This design was run with modified .lib files in place of the original ASAP7 PDK's. Gate delays, capacitances and power were changed (see the excerpt below), so these are not the results of the original ASAP7. The PDK's .lef, .gds and wire RC files are unchanged.

## src/rtl/cu_pkg.sv

```systemverilog
// ---------------------------------------------------------------------------
// cu_pkg
// Shared constants for the ARM-simulator control-unit microsequencer:
//   - SW         : microaddress / state width (microstore ROM index width)
//   - N_*        : next-address mode encodings carried in the microword n field
//   - S_*        : condition-select encodings carried in the microword s field
// ---------------------------------------------------------------------------
package cu_pkg;

    localparam int SW = 7;

    // Next-address modes (mw_n)
    localparam logic [2:0] N_ENC   = 3'b000;  // dispatch to decoder entry address
    localparam logic [2:0] N_FETCH = 3'b001;  // back to the fetch routine
    localparam logic [2:0] N_JUMP  = 3'b010;  // unconditional jump to mw_cr
    localparam logic [2:0] N_CJUMP = 3'b011;  // conditional jump to mw_cr
    localparam logic [2:0] N_WAIT  = 3'b100;  // hold until condition, then step
    localparam logic [2:0] N_INC   = 3'b101;  // sequential step
    localparam logic [2:0] N_CENC  = 3'b110;  // conditional dispatch
    localparam logic [2:0] N_RST   = 3'b111;  // reserved, restarts at state 0

    // Condition selects (mw_s)
    localparam logic [1:0] S_MOC   = 2'b00;
    localparam logic [1:0] S_COND  = 2'b01;
    localparam logic [1:0] S_IRF   = 2'b10;
    localparam logic [1:0] S_TRUE  = 2'b11;

endpackage

```

## src/rtl/cu_cond_mux.sv

```systemverilog
// ---------------------------------------------------------------------------
// cu_cond_mux
// Combinational 4:1 condition select followed by an optional invert.
// Ports:
//   mw_s     in  2  condition select (moc / cond_ok / ir_flag / constant 1)
//   mw_inv   in  1  invert the selected condition
//   moc      in  1  memory operation complete
//   cond_ok  in  1  ARM condition-code test result
//   ir_flag  in  1  instruction bit picked by the datapath
//   c        out 1  resulting branch/wait condition
// ---------------------------------------------------------------------------
module cu_cond_mux (
    input  logic [1:0] mw_s,
    input  logic       mw_inv,
    input  logic       moc,
    input  logic       cond_ok,
    input  logic       ir_flag,
    output logic       c
);
    import cu_pkg::*;

    logic [3:0] sources;
    logic       selected;

    assign sources = {1'b1, ir_flag, cond_ok, moc};

    // One-hot decode of the select, OR-reduced against the sources.
    logic [3:0] pick;
    for (genvar gi = 0; gi < 4; gi++) begin : g_pick
        assign pick[gi] = (mw_s == 2'(gi)) & sources[gi];
    end

    always_comb begin
        selected = |pick;
        c        = selected ^ mw_inv;
    end

endmodule

```

## src/rtl/cu_microsequencer.sv

```systemverilog
// ---------------------------------------------------------------------------
// cu_microsequencer
// Next-address logic for the control unit: holds the microprogram state
// register (microstore ROM index) and selects the next state from the
// sequencing fields of the current microword. A watchdog on MOC waits forces
// entry into the fault microroutine after WAIT_MAX consecutive hold cycles.
// Ports:
//   clk          in  1   rising-edge clock
//   reset        in  1   synchronous active-high reset
//   mw_n         in  3   next-address mode
//   mw_s         in  2   condition select
//   mw_inv       in  1   condition invert
//   mw_cr        in  SW  jump address field
//   enc_addr     in  SW  decoder entry address
//   moc          in  1   memory operation complete
//   cond_ok      in  1   condition-code test result
//   ir_flag      in  1   selected instruction bit
//   state        out SW  current state
//   mem_timeout  out 1   one-cycle pulse when the watchdog fires
//   wait_cnt     out 8   consecutive MOC-wait count
// ---------------------------------------------------------------------------
module cu_microsequencer #(
    parameter int             SW          = cu_pkg::SW,
    parameter logic [SW-1:0]  FETCH_STATE = 7'd1,
    parameter logic [SW-1:0]  FAULT_STATE = 7'd127,
    parameter int             WAIT_MAX    = 16
) (
    input  logic          clk,
    input  logic          reset,
    input  logic [2:0]    mw_n,
    input  logic [1:0]    mw_s,
    input  logic          mw_inv,
    input  logic [SW-1:0] mw_cr,
    input  logic [SW-1:0] enc_addr,
    input  logic          moc,
    input  logic          cond_ok,
    input  logic          ir_flag,
    output logic [SW-1:0] state,
    output logic          mem_timeout,
    output logic [7:0]    wait_cnt
);
    import cu_pkg::*;

    localparam logic [7:0] WAIT_LIMIT = 8'(WAIT_MAX - 1);

    logic [SW-1:0] state_reg, state_next;
    logic [7:0]    wait_cnt_reg, wait_cnt_next;
    logic          timeout_reg, timeout_next;

    logic          c;
    logic [SW-1:0] inc;
    logic          moc_wait;
    logic          hold;

    cu_cond_mux u_cond (
        .mw_s    (mw_s),
        .mw_inv  (mw_inv),
        .moc     (moc),
        .cond_ok (cond_ok),
        .ir_flag (ir_flag),
        .c       (c)
    );

    always_comb begin
        inc           = state_reg + SW'(1);
        moc_wait      = (mw_n == N_WAIT) && (mw_s == S_MOC);
        hold          = (mw_n == N_WAIT) && !c;
        state_next    = '0;
        wait_cnt_next = '0;
        timeout_next  = 1'b0;

        unique case (mw_n)
            N_ENC:   state_next = enc_addr;
            N_FETCH: state_next = FETCH_STATE;
            N_JUMP:  state_next = mw_cr;
            N_CJUMP: state_next = c ? mw_cr : inc;
            N_WAIT:  state_next = c ? inc : state_reg;
            N_INC:   state_next = inc;
            N_CENC:  state_next = c ? enc_addr : inc;
            N_RST:   state_next = '0;
            default: state_next = '0;
        endcase

        // Only a hold that is actually taken counts toward the limit, so a
        // completing MOC on the limit cycle falls through to the normal step.
        if (moc_wait && hold) begin
            if (wait_cnt_reg == WAIT_LIMIT) begin
                state_next    = FAULT_STATE;
                timeout_next  = 1'b1;
                wait_cnt_next = '0;
            end else if (wait_cnt_reg != 8'hFF) begin
                wait_cnt_next = wait_cnt_reg + 8'd1;
            end else begin
                wait_cnt_next = wait_cnt_reg;
            end
        end
    end

    always_ff @(posedge clk) begin
        if (reset) begin
            state_reg    <= '0;
            wait_cnt_reg <= '0;
            timeout_reg  <= 1'b0;
        end else begin
            state_reg    <= state_next;
            wait_cnt_reg <= wait_cnt_next;
            timeout_reg  <= timeout_next;
        end
    end

    assign state       = state_reg;
    assign wait_cnt    = wait_cnt_reg;
    assign mem_timeout = timeout_reg;

endmodule

```

## config.mk

```make
export PLATFORM = asap7
export DESIGN_NAME = cu_microsequencer
export DESIGN_NICKNAME = d
export VERILOG_FILES = /design/src/rtl/cu_pkg.sv /design/src/rtl/cu_cond_mux.sv /design/src/rtl/cu_microsequencer.sv
export SDC_FILE = /design/constraint.sdc
export NUM_CORES = 1
export LEC_CHECK = 0
export BC_NLDM_LIB_FILES = /design/modified/asap7sc7p5t_AO_RVT_FF_nldm_211120.lib /design/modified/asap7sc7p5t_INVBUF_RVT_FF_nldm_220122.lib /design/modified/asap7sc7p5t_OA_RVT_FF_nldm_211120.lib /design/modified/asap7sc7p5t_SIMPLE_RVT_FF_nldm_211120.lib /design/modified/asap7sc7p5t_SEQ_RVT_FF_nldm_220123.lib
export BUFFER_PORTS_ARGS = -buffer_cell BUFx2_ASAP7_75t_R
export CAP_MARGIN = 15
export CORE_ASPECT_RATIO = 1.25
export CORE_MARGIN = 1.2
export CORE_UTILIZATION = 40
export CORNER = BC
export DETAILED_ROUTE_END_ITERATION = 10
export HOLD_SLACK_MARGIN = 15.0
export PLACE_DENSITY_LB_ADDON = 0.15
export RECOVER_POWER = 25
export SLEW_MARGIN = 40
export SYNTH_ARGS = -nofsm -noshare
export SYNTH_HDL_FRONTEND = slang
export SYNTH_SLANG_ARGS = --single-unit
export TNS_END_PERCENT = 100
```

## constraint.sdc

```tcl
# times in ps, capacitances in fF
create_clock -name clk -period 350 [get_ports clk]
set_input_delay 52.5 -clock clk [delete_from_list [all_inputs] [get_ports clk]]
set_output_delay 52.5 -clock clk [all_outputs]
set_load 5 [all_outputs]
```

## asap7_excerpts/config.mk

```make
# Some lines of asap7/config.mk
# A value set with ?= is a default, which the design's own settings replace.
export DONT_USE_CELLS          = *x1p*_ASAP7* *xp*_ASAP7*
export DONT_USE_CELLS          += SDF* ICG*
export IO_PLACER_H             ?= M4
export IO_PLACER_V             ?= M5
export PLACE_DENSITY ?= 0.60
export MIN_ROUTING_LAYER       ?= M2
export MIN_CLK_ROUTING_LAYER   ?= M4
export MAX_ROUTING_LAYER       ?= M7
```

## asap7_excerpts/tech.lef

```lef
# Some lines of asap7/lef/asap7_tech_1x_201209.lef
LAYER M1
  TYPE ROUTING ;
  DIRECTION VERTICAL ;
  PITCH 0.036 ;
  WIDTH 0.018 ;
END M1
LAYER M2
  TYPE ROUTING ;
  DIRECTION HORIZONTAL ;
  WIDTH 0.018 ;
  PITCH 0.045 0.036 ;
END M2
LAYER M3
  TYPE ROUTING ;
  DIRECTION VERTICAL ;
  PITCH 0.036 ;
  WIDTH 0.018 ;
END M3
LAYER M4
  TYPE ROUTING ;
  DIRECTION HORIZONTAL ;
  PITCH 0.048 ;
  WIDTH 0.024 ;
END M4
LAYER M5
  TYPE ROUTING ;
  DIRECTION VERTICAL ;
  PITCH 0.048 ;
  WIDTH 0.024 ;
END M5
LAYER M6
  TYPE ROUTING ;
  DIRECTION HORIZONTAL ;
  PITCH 0.064 ;
  WIDTH 0.032 ;
END M6
LAYER M7
  TYPE ROUTING ;
  DIRECTION VERTICAL ;
  PITCH 0.064 ;
  WIDTH 0.032 ;
  TYPE ROUTING ;
  DIRECTION VERTICAL ;
END M7
# Some lines of asap7/lef/asap7sc7p5t_28_R_1x_220121a.lef
SITE asap7sc7p5t
  CLASS CORE ;
  SIZE 0.054 BY 0.270 ;
END asap7sc7p5t
```

## asap7_excerpts/setRC.tcl

```tcl
# Some lines of asap7/setRC.tcl
# kohm/um and fF/um, for estimates until the routed wires are extracted.
set_layer_rc -layer M2 -resistance 4.62311E-02 -capacitance 1.84542E-01
set_layer_rc -layer M3 -resistance 3.63251E-02 -capacitance 1.53955E-01
set_layer_rc -layer M4 -resistance 2.03083E-02 -capacitance 1.89434E-01
set_layer_rc -layer M5 -resistance 1.93005E-02 -capacitance 1.71593E-01
set_layer_rc -layer M6 -resistance 1.18619E-02 -capacitance 1.76146E-01
set_layer_rc -layer M7 -resistance 1.25311E-02 -capacitance 1.47030E-01
set_wire_rc -signal -resistance 3.23151E-02 -capacitance 1.73323E-01
set_wire_rc -clock -resistance 5.13971E-02 -capacitance 1.44549E-01
```

## asap7_excerpts/modified/cells.lib

```liberty
/* modified .lib: these are not the original PDK's values */
/* An excerpt, not the whole library; the values are the modified ones that the flow read. Cells:
   for some kinds of gate, the type with the most instances after synthesis of run 1. Some cells of
   the worst setup path after synthesis of run 1 are included. Some of that path's arcs have their
   delay table, with only the index points near the path's slews and loads. Where several tables fit
   an arc's edges, the slowest sets its delay; tables that set no delay on this path are left out.
   Further tables are examples, with their first few index points only. All files have the units and
   conditions of the first. Other cells, attributes and tables are omitted. */
/* /design/modified/asap7sc7p5t_AO_RVT_FF_nldm_211120.lib (modified) */
library (asap7sc7p5t_AO_RVT_FF_nldm_211120) {
  delay_model : table_lookup;
  capacitive_load_unit (1,ff);
  leakage_power_unit : "1pW";
  time_unit : "1ps";
  voltage_unit : "1V";
  nom_voltage : 0.77;
  lu_table_template (delay_template_7x7_x1) {
    variable_1 : input_net_transition;
    variable_2 : total_output_net_capacitance;
  }
  cell (AO21x1_ASAP7_75t_R) {
    area : 0.08748;
    leakage_power () {
      value : 136.145;
    }
    pin (Y) {
      direction : output;
      function : "(A1 * A2) + (B)";
    }
    pin (A1) {
      direction : input;
      capacitance : 0.76881;
    }
    pin (A2) {
      direction : input;
      capacitance : 0.786375;
    }
    pin (B) {
      direction : input;
      capacitance : 0.786734;
    }
  }
  cell (AO221x1_ASAP7_75t_R) {
    area : 0.1458;
    pin (Y) {
      direction : output;
      function : "(A1 * A2) + (B1 * B2) + (C)";
      timing () {
        related_pin : "C";
        timing_sense : positive_unate;
        timing_type : combinational;
        when : "(A1 * !A2 * !B1 * !B2)";
        cell_rise (delay_template_7x7_x1) {
          index_1 ("10, 20, 40");
          index_2 ("0.72, 1.44, 2.88");
          values ( \
            "19.1919, 22.0322, 27.1408", \
            "22.7258, 25.5607, 30.6852", \
            "27.7691, 30.6873, 35.8811" \
          );
        }
      }
    }
    pin (A1) {
      direction : input;
      capacitance : 0.650254;
    }
    pin (A2) {
      direction : input;
      capacitance : 0.607863;
    }
    pin (B1) {
      direction : input;
      capacitance : 0.707339;
    }
    pin (B2) {
      direction : input;
      capacitance : 0.666607;
    }
    pin (C) {
      direction : input;
      capacitance : 0.662671;
    }
  }
}
/* /design/modified/asap7sc7p5t_INVBUF_RVT_FF_nldm_220122.lib (modified) */
library (asap7sc7p5t_INVBUF_RVT_FF_nldm_211120) {
  lu_table_template (delay_template_7x7_x1) {
    variable_1 : input_net_transition;
    variable_2 : total_output_net_capacitance;
  }
  cell (BUFx2_ASAP7_75t_R) {
    area : 0.0729;
    pin (Y) {
      direction : output;
      function : "A";
      timing () {
        related_pin : "A";
        timing_sense : positive_unate;
        timing_type : combinational;
        cell_rise (delay_template_7x7_x1) {
          index_1 ("10, 20");
          index_2 ("5.76, 11.52");
          values ( \
            "34.7118, 47.6686", \
            "39.234, 52.189" \
          );
        }
      }
    }
    pin (A) {
      direction : input;
      capacitance : 0.571272;
    }
  }
  cell (BUFx6f_ASAP7_75t_R) {
    area : 0.1458;
    leakage_power () {
      value : 294.851;
    }
    pin (Y) {
      direction : output;
      function : "A";
    }
    pin (A) {
      direction : input;
      capacitance : 1.31983;
    }
  }
  cell (INVx1_ASAP7_75t_R) {
    area : 0.04374;
    leakage_power () {
      value : 45.0104;
    }
    pin (Y) {
      direction : output;
      function : "!A";
      timing () {
        related_pin : "A";
        timing_sense : negative_unate;
        timing_type : combinational;
        cell_fall (delay_template_7x7_x1) {
          index_1 ("10, 20, 40");
          index_2 ("2.88, 5.76, 11.52");
          values ( \
            "15.008, 23.7265, 41.2575", \
            "18.9537, 28.0489, 45.4547", \
            "24.6765, 35.9699, 53.9971" \
          );
        }
      }
    }
    pin (A) {
      direction : input;
      capacitance : 0.574321;
    }
  }
}
/* /design/modified/asap7sc7p5t_OA_RVT_FF_nldm_211120.lib (modified) */
library (asap7sc7p5t_OA_RVT_FF_nldm_211120) {
  lu_table_template (delay_template_7x7_x1) {
    variable_1 : input_net_transition;
    variable_2 : total_output_net_capacitance;
  }
  power_lut_template (power_template_7x7_x1) {
    variable_1 : input_transition_time;
    variable_2 : total_output_net_capacitance;
  }
  cell (OA31x2_ASAP7_75t_R) {
    area : 0.2187;
    leakage_power () {
      value : 149.424;
    }
    pin (Y) {
      direction : output;
      function : "(A1 * B1) + (A2 * B1) + (A3 * B1)";
      timing () {
        related_pin : "A3";
        timing_sense : positive_unate;
        timing_type : combinational;
        cell_rise (delay_template_7x7_x1) {
          index_1 ("10, 20");
          index_2 ("1.44, 2.88");
          values ( \
            "21.7997, 24.8008", \
            "24.9292, 27.9136" \
          );
        }
      }
      internal_power () {
        related_pin : "B1";
        when : "(!A1 * !A2 * A3)";
        rise_power (power_template_7x7_x1) {
          index_1 ("5, 10");
          index_2 ("1.44, 2.88");
          values ( \
            "0.29173, 0.300909", \
            "0.286935, 0.29596" \
          );
        }
      }
    }
    pin (A1) {
      direction : input;
      capacitance : 0.937785;
    }
    pin (A2) {
      direction : input;
      capacitance : 0.941919;
    }
    pin (A3) {
      direction : input;
      capacitance : 1.11234;
    }
    pin (B1) {
      direction : input;
      capacitance : 0.533917;
    }
  }
}
/* /design/modified/asap7sc7p5t_SIMPLE_RVT_FF_nldm_211120.lib (modified) */
library (asap7sc7p5t_SIMPLE_RVT_FF_nldm_250407) {
  lu_table_template (delay_template_7x7) {
    variable_1 : input_net_transition;
    variable_2 : total_output_net_capacitance;
  }
  power_lut_template (power_template_7x7) {
    variable_1 : input_transition_time;
    variable_2 : total_output_net_capacitance;
  }
  cell (AND3x1_ASAP7_75t_R) {
    area : 0.08748;
    cell_leakage_power : 72.2202;
    leakage_power () {
      value : 72.2202;
    }
    pin (Y) {
      direction : output;
      function : "(A * B * C)";
      internal_power () {
        related_pin : "C";
        rise_power (power_template_7x7) {
          index_1 ("5, 10, 20");
          index_2 ("0.72, 1.44");
          values ( \
            "0.340397, 0.349641", \
            "0.33036, 0.339504", \
            "0.321048, 0.32703" \
          );
        }
      }
    }
    pin (A) {
      direction : input;
      capacitance : 0.561857;
    }
    pin (B) {
      direction : input;
      capacitance : 0.526704;
    }
    pin (C) {
      direction : input;
      capacitance : 0.555059;
    }
  }
  cell (AND5x1_ASAP7_75t_R) {
    area : 0.11664;
    pin (Y) {
      direction : output;
      function : "(A * B * C * D * E)";
      timing () {
        related_pin : "D";
        timing_sense : positive_unate;
        timing_type : combinational;
        cell_rise (delay_template_7x7) {
          index_1 ("20, 40, 80");
          index_2 ("5.76, 11.52");
          values ( \
            "57.6086, 77.977", \
            "60.3213, 80.7588", \
            "64.2435, 84.8954" \
          );
        }
      }
    }
    pin (A) {
      direction : input;
      capacitance : 0.486572;
    }
    pin (B) {
      direction : input;
      capacitance : 0.448094;
    }
    pin (C) {
      direction : input;
      capacitance : 0.446878;
    }
    pin (D) {
      direction : input;
      capacitance : 0.446601;
    }
    pin (E) {
      direction : input;
      capacitance : 0.481948;
    }
  }
  cell (NAND2x1_ASAP7_75t_R) {
    area : 0.08748;
    cell_leakage_power : 135.092;
    leakage_power () {
      value : 135.092;
    }
    pin (Y) {
      direction : output;
      function : "(!A) + (!B)";
      timing () {
        related_pin : "A";
        timing_sense : negative_unate;
        timing_type : combinational;
        cell_rise (delay_template_7x7) {
          index_1 ("5, 10");
          index_2 ("0.72, 1.44, 2.88");
          values ( \
            "9.53858, 12.0014, 16.7886", \
            "11.5546, 14.0321, 18.852" \
          );
        }
      }
    }
    pin (A) {
      direction : input;
      capacitance : 1.32715;
    }
    pin (B) {
      direction : input;
      capacitance : 1.32908;
    }
  }
  cell (NOR2x1_ASAP7_75t_R) {
    area : 0.08748;
    cell_leakage_power : 50.0015;
    leakage_power () {
      value : 50.0015;
    }
    pin (Y) {
      direction : output;
      function : "(!A * !B)";
      timing () {
        related_pin : "B";
        timing_sense : negative_unate;
        timing_type : combinational;
        cell_rise (delay_template_7x7) {
          index_1 ("5, 10, 20");
          index_2 ("2.88, 5.76");
          values ( \
            "12.3061, 20.1061", \
            "13.908, 21.7372", \
            "17.1868, 25.0549" \
          );
        }
      }
    }
    pin (A) {
      direction : input;
      capacitance : 1.07855;
    }
    pin (B) {
      direction : input;
      capacitance : 1.09315;
    }
  }
  cell (OR4x1_ASAP7_75t_R) {
    area : 0.10206;
    cell_leakage_power : 116.776;
    leakage_power () {
      value : 116.776;
    }
    pin (Y) {
      direction : output;
      function : "(A) + (B) + (C) + (D)";
      timing () {
        related_pin : "A";
        timing_sense : positive_unate;
        timing_type : combinational;
        cell_fall (delay_template_7x7) {
          index_1 ("40, 80");
          index_2 ("0.72, 1.44");
          values ( \
            "46.71, 51.2774", \
            "57.9896, 62.5206" \
          );
        }
      }
    }
    pin (A) {
      direction : input;
      capacitance : 0.716054;
    }
    pin (B) {
      direction : input;
      capacitance : 0.668873;
    }
    pin (C) {
      direction : input;
      capacitance : 0.667444;
    }
    pin (D) {
      direction : input;
      capacitance : 0.687183;
    }
  }
  cell (XNOR2x2_ASAP7_75t_R) {
    area : 0.16038;
    cell_leakage_power : 179.063;
    leakage_power () {
      value : 179.063;
    }
    pin (Y) {
      direction : output;
      function : "(A * B) + (!A * !B)";
      timing () {
        related_pin : "A";
        timing_sense : non_unate;
        timing_type : combinational;
        cell_rise (delay_template_7x7) {
          index_1 ("5, 10, 20");
          index_2 ("1.44, 2.88");
          values ( \
            "23.0162, 25.533", \
            "24.2987, 26.8215", \
            "26.5433, 29.0629" \
          );
        }
      }
    }
    pin (A) {
      direction : input;
      capacitance : 1.10388;
    }
    pin (B) {
      direction : input;
      capacitance : 1.03463;
    }
  }
}
/* /design/modified/asap7sc7p5t_SEQ_RVT_FF_nldm_220123.lib (modified) */
library (asap7sc7p5t_SEQ_RVT_FF_nldm_220123) {
  lu_table_template (delay_template_7x7) {
    variable_1 : input_net_transition;
    variable_2 : total_output_net_capacitance;
  }
  power_lut_template (passive_power_template_7x1) {
    variable_1 : input_transition_time;
  }
  cell (DFFHQNx1_ASAP7_75t_R) {
    area : 0.2916;
    leakage_power () {
      value : 217.005;
    }
    pin (QN) {
      direction : output;
      function : "IQN";
      timing () {
        related_pin : "CLK";
        timing_sense : non_unate;
        timing_type : rising_edge;
        cell_rise (delay_template_7x7) {
          index_1 ("5, 10");
          index_2 ("0.72, 1.44");
          values ( \
            "54.6829, 60.0796", \
            "57.231, 62.5633" \
          );
        }
      }
    }
    pin (CLK) {
      direction : input;
      capacitance : 0.454149;
      internal_power () {
        when : "(!D * !QN)";
        fall_power (passive_power_template_7x1) {
          index_1 ("5, 10, 20");
          values ( \
            "0.569352, 0.564756, 0.560666" \
          );
        }
      }
    }
    pin (D) {
      direction : input;
      capacitance : 0.540574;
    }
    ff (IQN,IQNN) {
      clocked_on : "CLK";
      next_state : "!D";
    }
  }
}
```

The following results are with the modified .lib, not the original.
# == Cells and area after synthesis of run 1, for the excerpt's cell types ==
# synth_cells_by_type
cell_type,n,area_um2
INVx1,22,0.962
AND3x1,21,1.837
DFFHQNx1,16,4.666
AO21x1,12,1.050
OA31x2,9,1.968
NOR2x1,6,0.525
XNOR2x2,5,0.802
BUFx6f,4,0.583
OR4x1,4,0.408
NAND2x1,4,0.350
BUFx2,4,0.292
AND5x1,3,0.350
AO221x1,1,0.146
types not in the excerpt (22),81,9.550
all cells,192,23.488

# == Worst setup path after synthesis of run 1, arc by arc ==
# No wires, ideal clock.
# synth_launch
path_kind,reg2reg
launch_clock_arrival_ps,0.0
# synth_arcs
cell_type,arc,edge_in_out,input_transition_ps,fanout,load_fF,arc_delay_ps,out_arrival_ps
DFFHQNx1,CLK->QN,rise->rise,0.0,1,0.57,51.0,51.0
BUFx2,A->Y,rise->rise,18.8,7,6.62,40.6,91.6
INVx1,A->Y,rise->fall,37.8,2,5.71,34.9,126.6
OR4x1,A->Y,fall->fall,45.8,1,1.09,50.7,177.3
NOR2x1,B->Y,fall->rise,19.6,5,3.77,19.5,196.8
AND5x1,D->Y,rise->rise,30.0,2,1.57,44.1,240.9
AO221x1,C->Y,rise->rise,22.8,1,1.11,25.0,265.9
OA31x2,A3->Y,rise->rise,15.2,1,0.54,21.6,287.5
# synth_capture
t_arrival_ps,287.5
t_required_ps,325.3
path_slack_ps,37.9

The following results are with the modified .lib, not the original.
==> results of run 1 <==
[final cells by class]
cell class,instances,area share [%]
sequential,16,16.60
tap,62,6.432
timing repair buffer,50,13.49
inverter,24,3.890
multi-input combinational,139,58.20
clock buffer,4,1.400
[worst paths after layout]
| path | from | end | slack [ps] | cells after the start |
|---|---|---|---|---|
| worst max register to register | wait_cnt[1] | wait_cnt[2] | 47 | 6 |
| worst min register to register | wait_cnt[3] | wait_cnt[3] | 75 | 2 |
| worst max-delay path | wait_cnt[1] | wait_cnt[2] | 47 | 6 |
| worst min-delay path | mw_s[0] | mem_timeout | 28 | 3 |
[worst register-to-register path, stage by stage, from the launching register on]
cell	delay, ps
DFFHQNx1	81
OR4x1	82
NOR3x1	28
AO21x1	28
OR2x2	33
XNOR2x2	26
AND2x2	18
[power breakdown]
group          switching, mW  total [mW]  leakage, nW  internal [mW]
sequential           0.00230      0.0592         3.76         0.0569
combinational         0.0400      0.0802         18.3         0.0402
clock                 0.0232      0.0439        0.319         0.0206
total                 0.0655       0.183         22.4          0.118
[per-stage QoR]
stage	util (%)	std cells	setup WS [ps]	total power, mW
after floorplan	-	192	37.86	0.1270
after global placement	48.67	291	19.96	0.1414
after detailed placement	48.67	291	18.79	0.1414
after CTS	49.36	295	46.45	0.1843
after global routing	49.36	295	35.44	0.1894
final	49.36	295	47.26	0.1832
[logic make-up after synthesis]
group | after synthesis | share of synthesized area (%)
buffers and inverters | 37 | 10.49
flip-flops | 16 | 19.86
AND/OR/NAND/NOR | 75 | 30.97
AO/OA/AOI/OAI | 57 | 33.89
XOR/XNOR | 7 | 4.780
[metal layers]
metal / GRT usage (%) / share of wire [%] / vias up
M1: - / - / 806
M2: 14.85 / 40 / 1013
M3: 11.92 / 46 / 120
M4: 2.148 / 8.6 / 29
M5: 2.285 / 4.9 / 0
M6: 0 / 0 / 0
M7: 0 / 0 / -
[cells in the final DEF, fill, tap and decap left out, types with 8 or more instances in the layout]
| master | synthesis | layout |
|---|---|---|
| OA21x2 | 8 | 8 |
| BUFx2 | 4 | 43 |
| AND3x1 | 21 | 21 |
| BUFx3 | 3 | 10 |
| AO222x2 | 9 | 9 |
| INVx1 | 22 | 22 |
| DFFHQNx1 | 16 | 16 |
| AO21x1 | 12 | 12 |
| OA31x2 | 9 | 9 |
| AND2x2 | 15 | 15 |
==> out/metrics.yaml, run 1 <==
outcome: "finished, final reports clean"
critPathBufInv: 0
io_pins: 41
drcViolationCount: 0
p_leak_nw: 22.38
largest_reg_flops: 8
nets: 259
ir_drop_mv: 1.211
hold_buffers: 0
finalInstanceArea_um2: 28.11
cts_tree: "built"
drive_above_1_share_pct: 49.79
tightest_slew_ps: 94.26
drtIter0Drc: 43
hold_class: "in2reg"
synth_ff_type: "DFFHQNx1"
final-seq-area_um2: 4.666
crit_path_top_delay_cell: "OR4x1"
min_period_ps: 302.7
die_area_um2: 101.5
numCtsBuffers: 3
placed_area_um2: 27.72
max_freq_mhz: 3303
synthTopCellsByArea: "DFFHQNx1 20%, OA31x2 8.4%, AND3x1 7.8%, AO222x2 6.7%, AND2x2 5.6%"
ant_nets: 0
cts_resized: 0
die_w_um: 9.253
relSlewSlack_pct: 70.54
critPathLaunchType: "flop"
via_count: 1968
yosys.area.top_type: "DFFHQNx1"
finalHoldViolations: 0
cts.sinks: 16
grt_pass1_wl_um: 859
synthTopCellsByCount: "22 x INVx1, 21 x AND3x1, 16 x DFFHQNx1"
max_stage_delay_ps: 81
diodes: 0
cts_setup_buffers: 0
seq_area_frac_synth_pct: 19.86
nFillCells: 349
wl_m4_um: 46
yosysMostFrequentCell: "INVx1"
avgSynthCellArea_um2: 0.1223
crit_arrival_ps: 350
setup_violations: 0
coreArea_um2: 56.95
wl_m3_um: 247
powerDensity_nw_per_um2: 6517
netlist_area_um2: 23.49
routedWlPerCell_um: 1.814
routed_wl_um: 535
clk_latency_ps: 58
required_ps: 397
drv_slew: 0
crit_chain: "OR4x1 > NOR3x1 > AO21x1 > OR2x2 > XNOR2x2 > AND2x2"
routabilityCongestion: 0.5108
whs_ps: 28.24
yosys_warnings: 1
die_height_um: 10.97
synth_cells: 192
initial_utilization_pct: 41.24
synthDistinctLibCells: 35
first_pass_iters: 3
area_delta_synth_final_pct: 19.68
syn-num-nets: 217
endpoint_kind: "flop"
fin_setup_tns_ps: 0
critPathMaxFanout: 8
grt_max_degree: 18
grt_pass1_vias: 1836
grt_overflow: 0
fin_skew_ps: 5.788
std_cell_rows: 31
yosys_register_bits: 16
crit_family: "simple AND/OR/NAND/NOR gates"
setup.worst_path.class: "reg2reg"
clockBufferDepth: 2
grt_usage_pct: 6.400
clockRootBuffer: "BUFx2"
clk_pin_slew_ps: 33
netlist.area_leader.share_pct: 19.86
dp_hpwl_um: 416.1
port-buffer-count: 40
via_per_inst: 6.671
rsz0062_at_grt: "false"
async_reset_ff_share_pct: 0
fin_crit_sh_pct: 86.50
cts_max_level: 1
multi_input_area_um2: 16.36
drt-m2-wl_um: 214
maxCapViolCount: 0
(Power assumes the default switching activity.)
==> inputs of run 2 (changes only) <==
==> constraint.sdc (replaced) <==
# times in ps, capacitances in fF
create_clock -name clk -period 330 [get_ports clk]
set_input_delay 49.5 -clock clk [delete_from_list [all_inputs] [get_ports clk]]
set_output_delay 49.5 -clock clk [all_outputs]
set_load 5 [all_outputs]
The following results are with the modified .lib, not the original.
==> run 2 against run 1 <==
Sequential cell count unchanged. Final cell count up 1.0%. Sequential share of layout area fell by 0.15 points. Global-route usage rose by 0.36 points. Critical path depth stayed put. Clock skew is 4.7 ps lower. Register-to-register slack worse by 12 ps. Clock power is 7.1% higher. Sequential power grew 6.1%. Count of clock-buffer cells in the layout unchanged.
==> out/metrics.yaml, run 2 (same netlist as run 1, synthesis figures left out) <==
p_leak_nw: 22.83  # +2.0%
fin_crit_sh_pct: 89.25  # +2.8 points
min_path_cells: 3  # unchanged
die_area_um2: 101.5  # unchanged
clk_pin_slew_ps: 40  # +6 ps
wl_m4_um: 40  # -13%
initial_utilization_pct: 41.24  # unchanged
final_cell_mix: "43 x BUFx2, 22 x INVx1, 21 x AND3x1"
port-buffer-count: 40  # unchanged
cts.sinks: 16  # unchanged
m4_usage_pct: 2.108  # -0.040 points
crit_arrival_ps: 357  # +7 ps
clockBufferDepth: 2  # unchanged
finalHoldViolations: 0  # unchanged
die_height_um: 10.97  # unchanged
hold_class: "in2reg"
diodes: 0  # unchanged
setup_violations: 0  # unchanged
dp_hpwl_um: 424.9  # +2.1%
ir_drop_mv: 1.803  # +49%
area_delta_synth_final_pct: 20.80
final_common_cell: "BUFx2"
via_count: 2007  # +2.0%
wl_m3_um: 269  # +8.9%
grt_pass1_wl_um: 905  # +5.4%
drive_above_1_share_pct: 50.42  # +0.64 points
grt_max_degree: 18  # unchanged
r2r-end: "state[6]"
tightest_slew_ps: 91.35  # -2.914 ps
grt_overflow: 0  # unchanged
via_per_inst: 6.735  # +0.96%
fin_setup_tns_ps: 0  # unchanged
outcome: "finished, final reports clean"
hold_buffers: 0  # unchanged
routed_wl_um: 555  # +3.7%
numCtsBuffers: 3  # unchanged
grt_use_m3_pct: 13.09  # +1.2 points
min_period_ps: 294.5  # -8.200 ps
rsz0062_at_grt: "false"
grt_usage_pct: 6.759  # +0.36 points
drtIter0Drc: 75  # +74%
first_pass_iters: 3  # unchanged
endpoint_kind: "flop"
cts_tree: "built"
routedWlPerCell_um: 1.862  # +2.7%
drv_slew: 0  # unchanged
ant_nets: 0  # unchanged
required_ps: 392  # -4 ps
std_cell_rows: 31  # unchanged
hold_start: "mw_s[0]"
io_pins: 41  # unchanged
hold_end: "mem_timeout"
cts_max_level: 1  # unchanged
placed_area_um2: 27.98  # +0.95%
clockRootBuffer: "BUFx2"
powerDensity_nw_per_um2: 6892  # +5.7%
largest_reg_flops: 8  # unchanged
cts_setup_buffers: 0  # unchanged
cts_resized: 0  # unchanged
critPathMaxFanout: 3  # -5
grt_pass1_vias: 1917  # +4.4%
clk_latency_ps: 56  # -2 ps
routabilityCongestion: 0.5085  # -0.45%
maxCapViolCount: 0  # unchanged
coreArea_um2: 56.95  # unchanged
use_m2_pct: 15.37  # +0.52 points
nets: 262  # +1.2%
fin_skew_ps: 1.122  # -4.665 ps
finalInstanceArea_um2: 28.37  # +0.93%
drt-m2-wl_um: 223  # +4.2%
max_freq_mhz: 3395  # +2.8%
setup.worst_path.class: "reg2reg"
die_w_um: 9.253  # unchanged
relSlewSlack_pct: 71.45  # +0.91 points
drcViolationCount: 0  # unchanged
critPathLaunchType: "flop"
reg2regPathDepth: 6  # unchanged
busiest_layer: "M2"
crit_path_start: "state[1]"
r2r-start: "state[1]"
r2r_slack_ps: 35  # -12 ps
## run 2: cell types whose count changed in the layout (fill, tap and decap cells not counted), sizes merged
| cell | previous run | this run |
|---|---|---|
| BUF | 54 | 57 |
## run 2: final cells by class
type / count / area (um^2)
Timing Repair Buffer: 53 / 4.053
Multi-Input combinational cell: 139 / 16.36
Inverter: 24 / 1.094
Clock buffer: 4 / 0.3937
Tap cell: 62 / 1.808
Sequential cell: 16 / 4.666
Fill cell: 315 / 28.58
## run 2: per-layer routing
| layer | up-vias | part of all wire (%) |
|---|---|---|
| M4 | 25 | 7.2 |
| M2 | 1064 | 40 |
| M6 | 0 | 0 |
| M1 | 812 | - |
| M3 | 106 | 48 |
| M5 | 0 | 4.0 |
| M7 | - | 0 |
## run 2: how the worst max path moves through the flow
stage	to	cells past startpoint
after floorplan	state[1]	7
after global placement	state[3]	7
after detailed placement	state[4]	7
after CTS	state[6]	6
after global routing	state[0]	3
final	state[6]	6
## run 2: report_power, final
part,total (mW),switching (mW),internal (mW)
combinational,0.0857,0.0428,0.0429
clock,0.0470,0.0252,0.0219
sequential,0.0628,0.00249,0.0603
## run 2: worst max-delay path, stage by stage, from the launching register on
cell,delay (ps)
DFFHQNx1,77
OR5x1,70
NOR2x1,22
XNOR2x2,33
AO32x1,29
OR5x1,44
OA31x2,22
## run 2: through the flow
stage | cells | hold slack [ps] | utilization (%) | setup slack (ps) | power [mW]
final | 298 | 25.92 | 49.82 | 35.46 | 0.1955
after floorplan | 192 | 57.09 | - | 17.86 | 0.1347
after detailed placement | 294 | 72.38 | 49.13 | 10.27 | 0.1504
after global placement | 294 | 71.62 | 49.13 | 12.02 | 0.1503
after global routing | 298 | 25.83 | 49.82 | 27.92 | 0.2029
after CTS | 298 | 24.82 | 49.82 | 36.14 | 0.1965
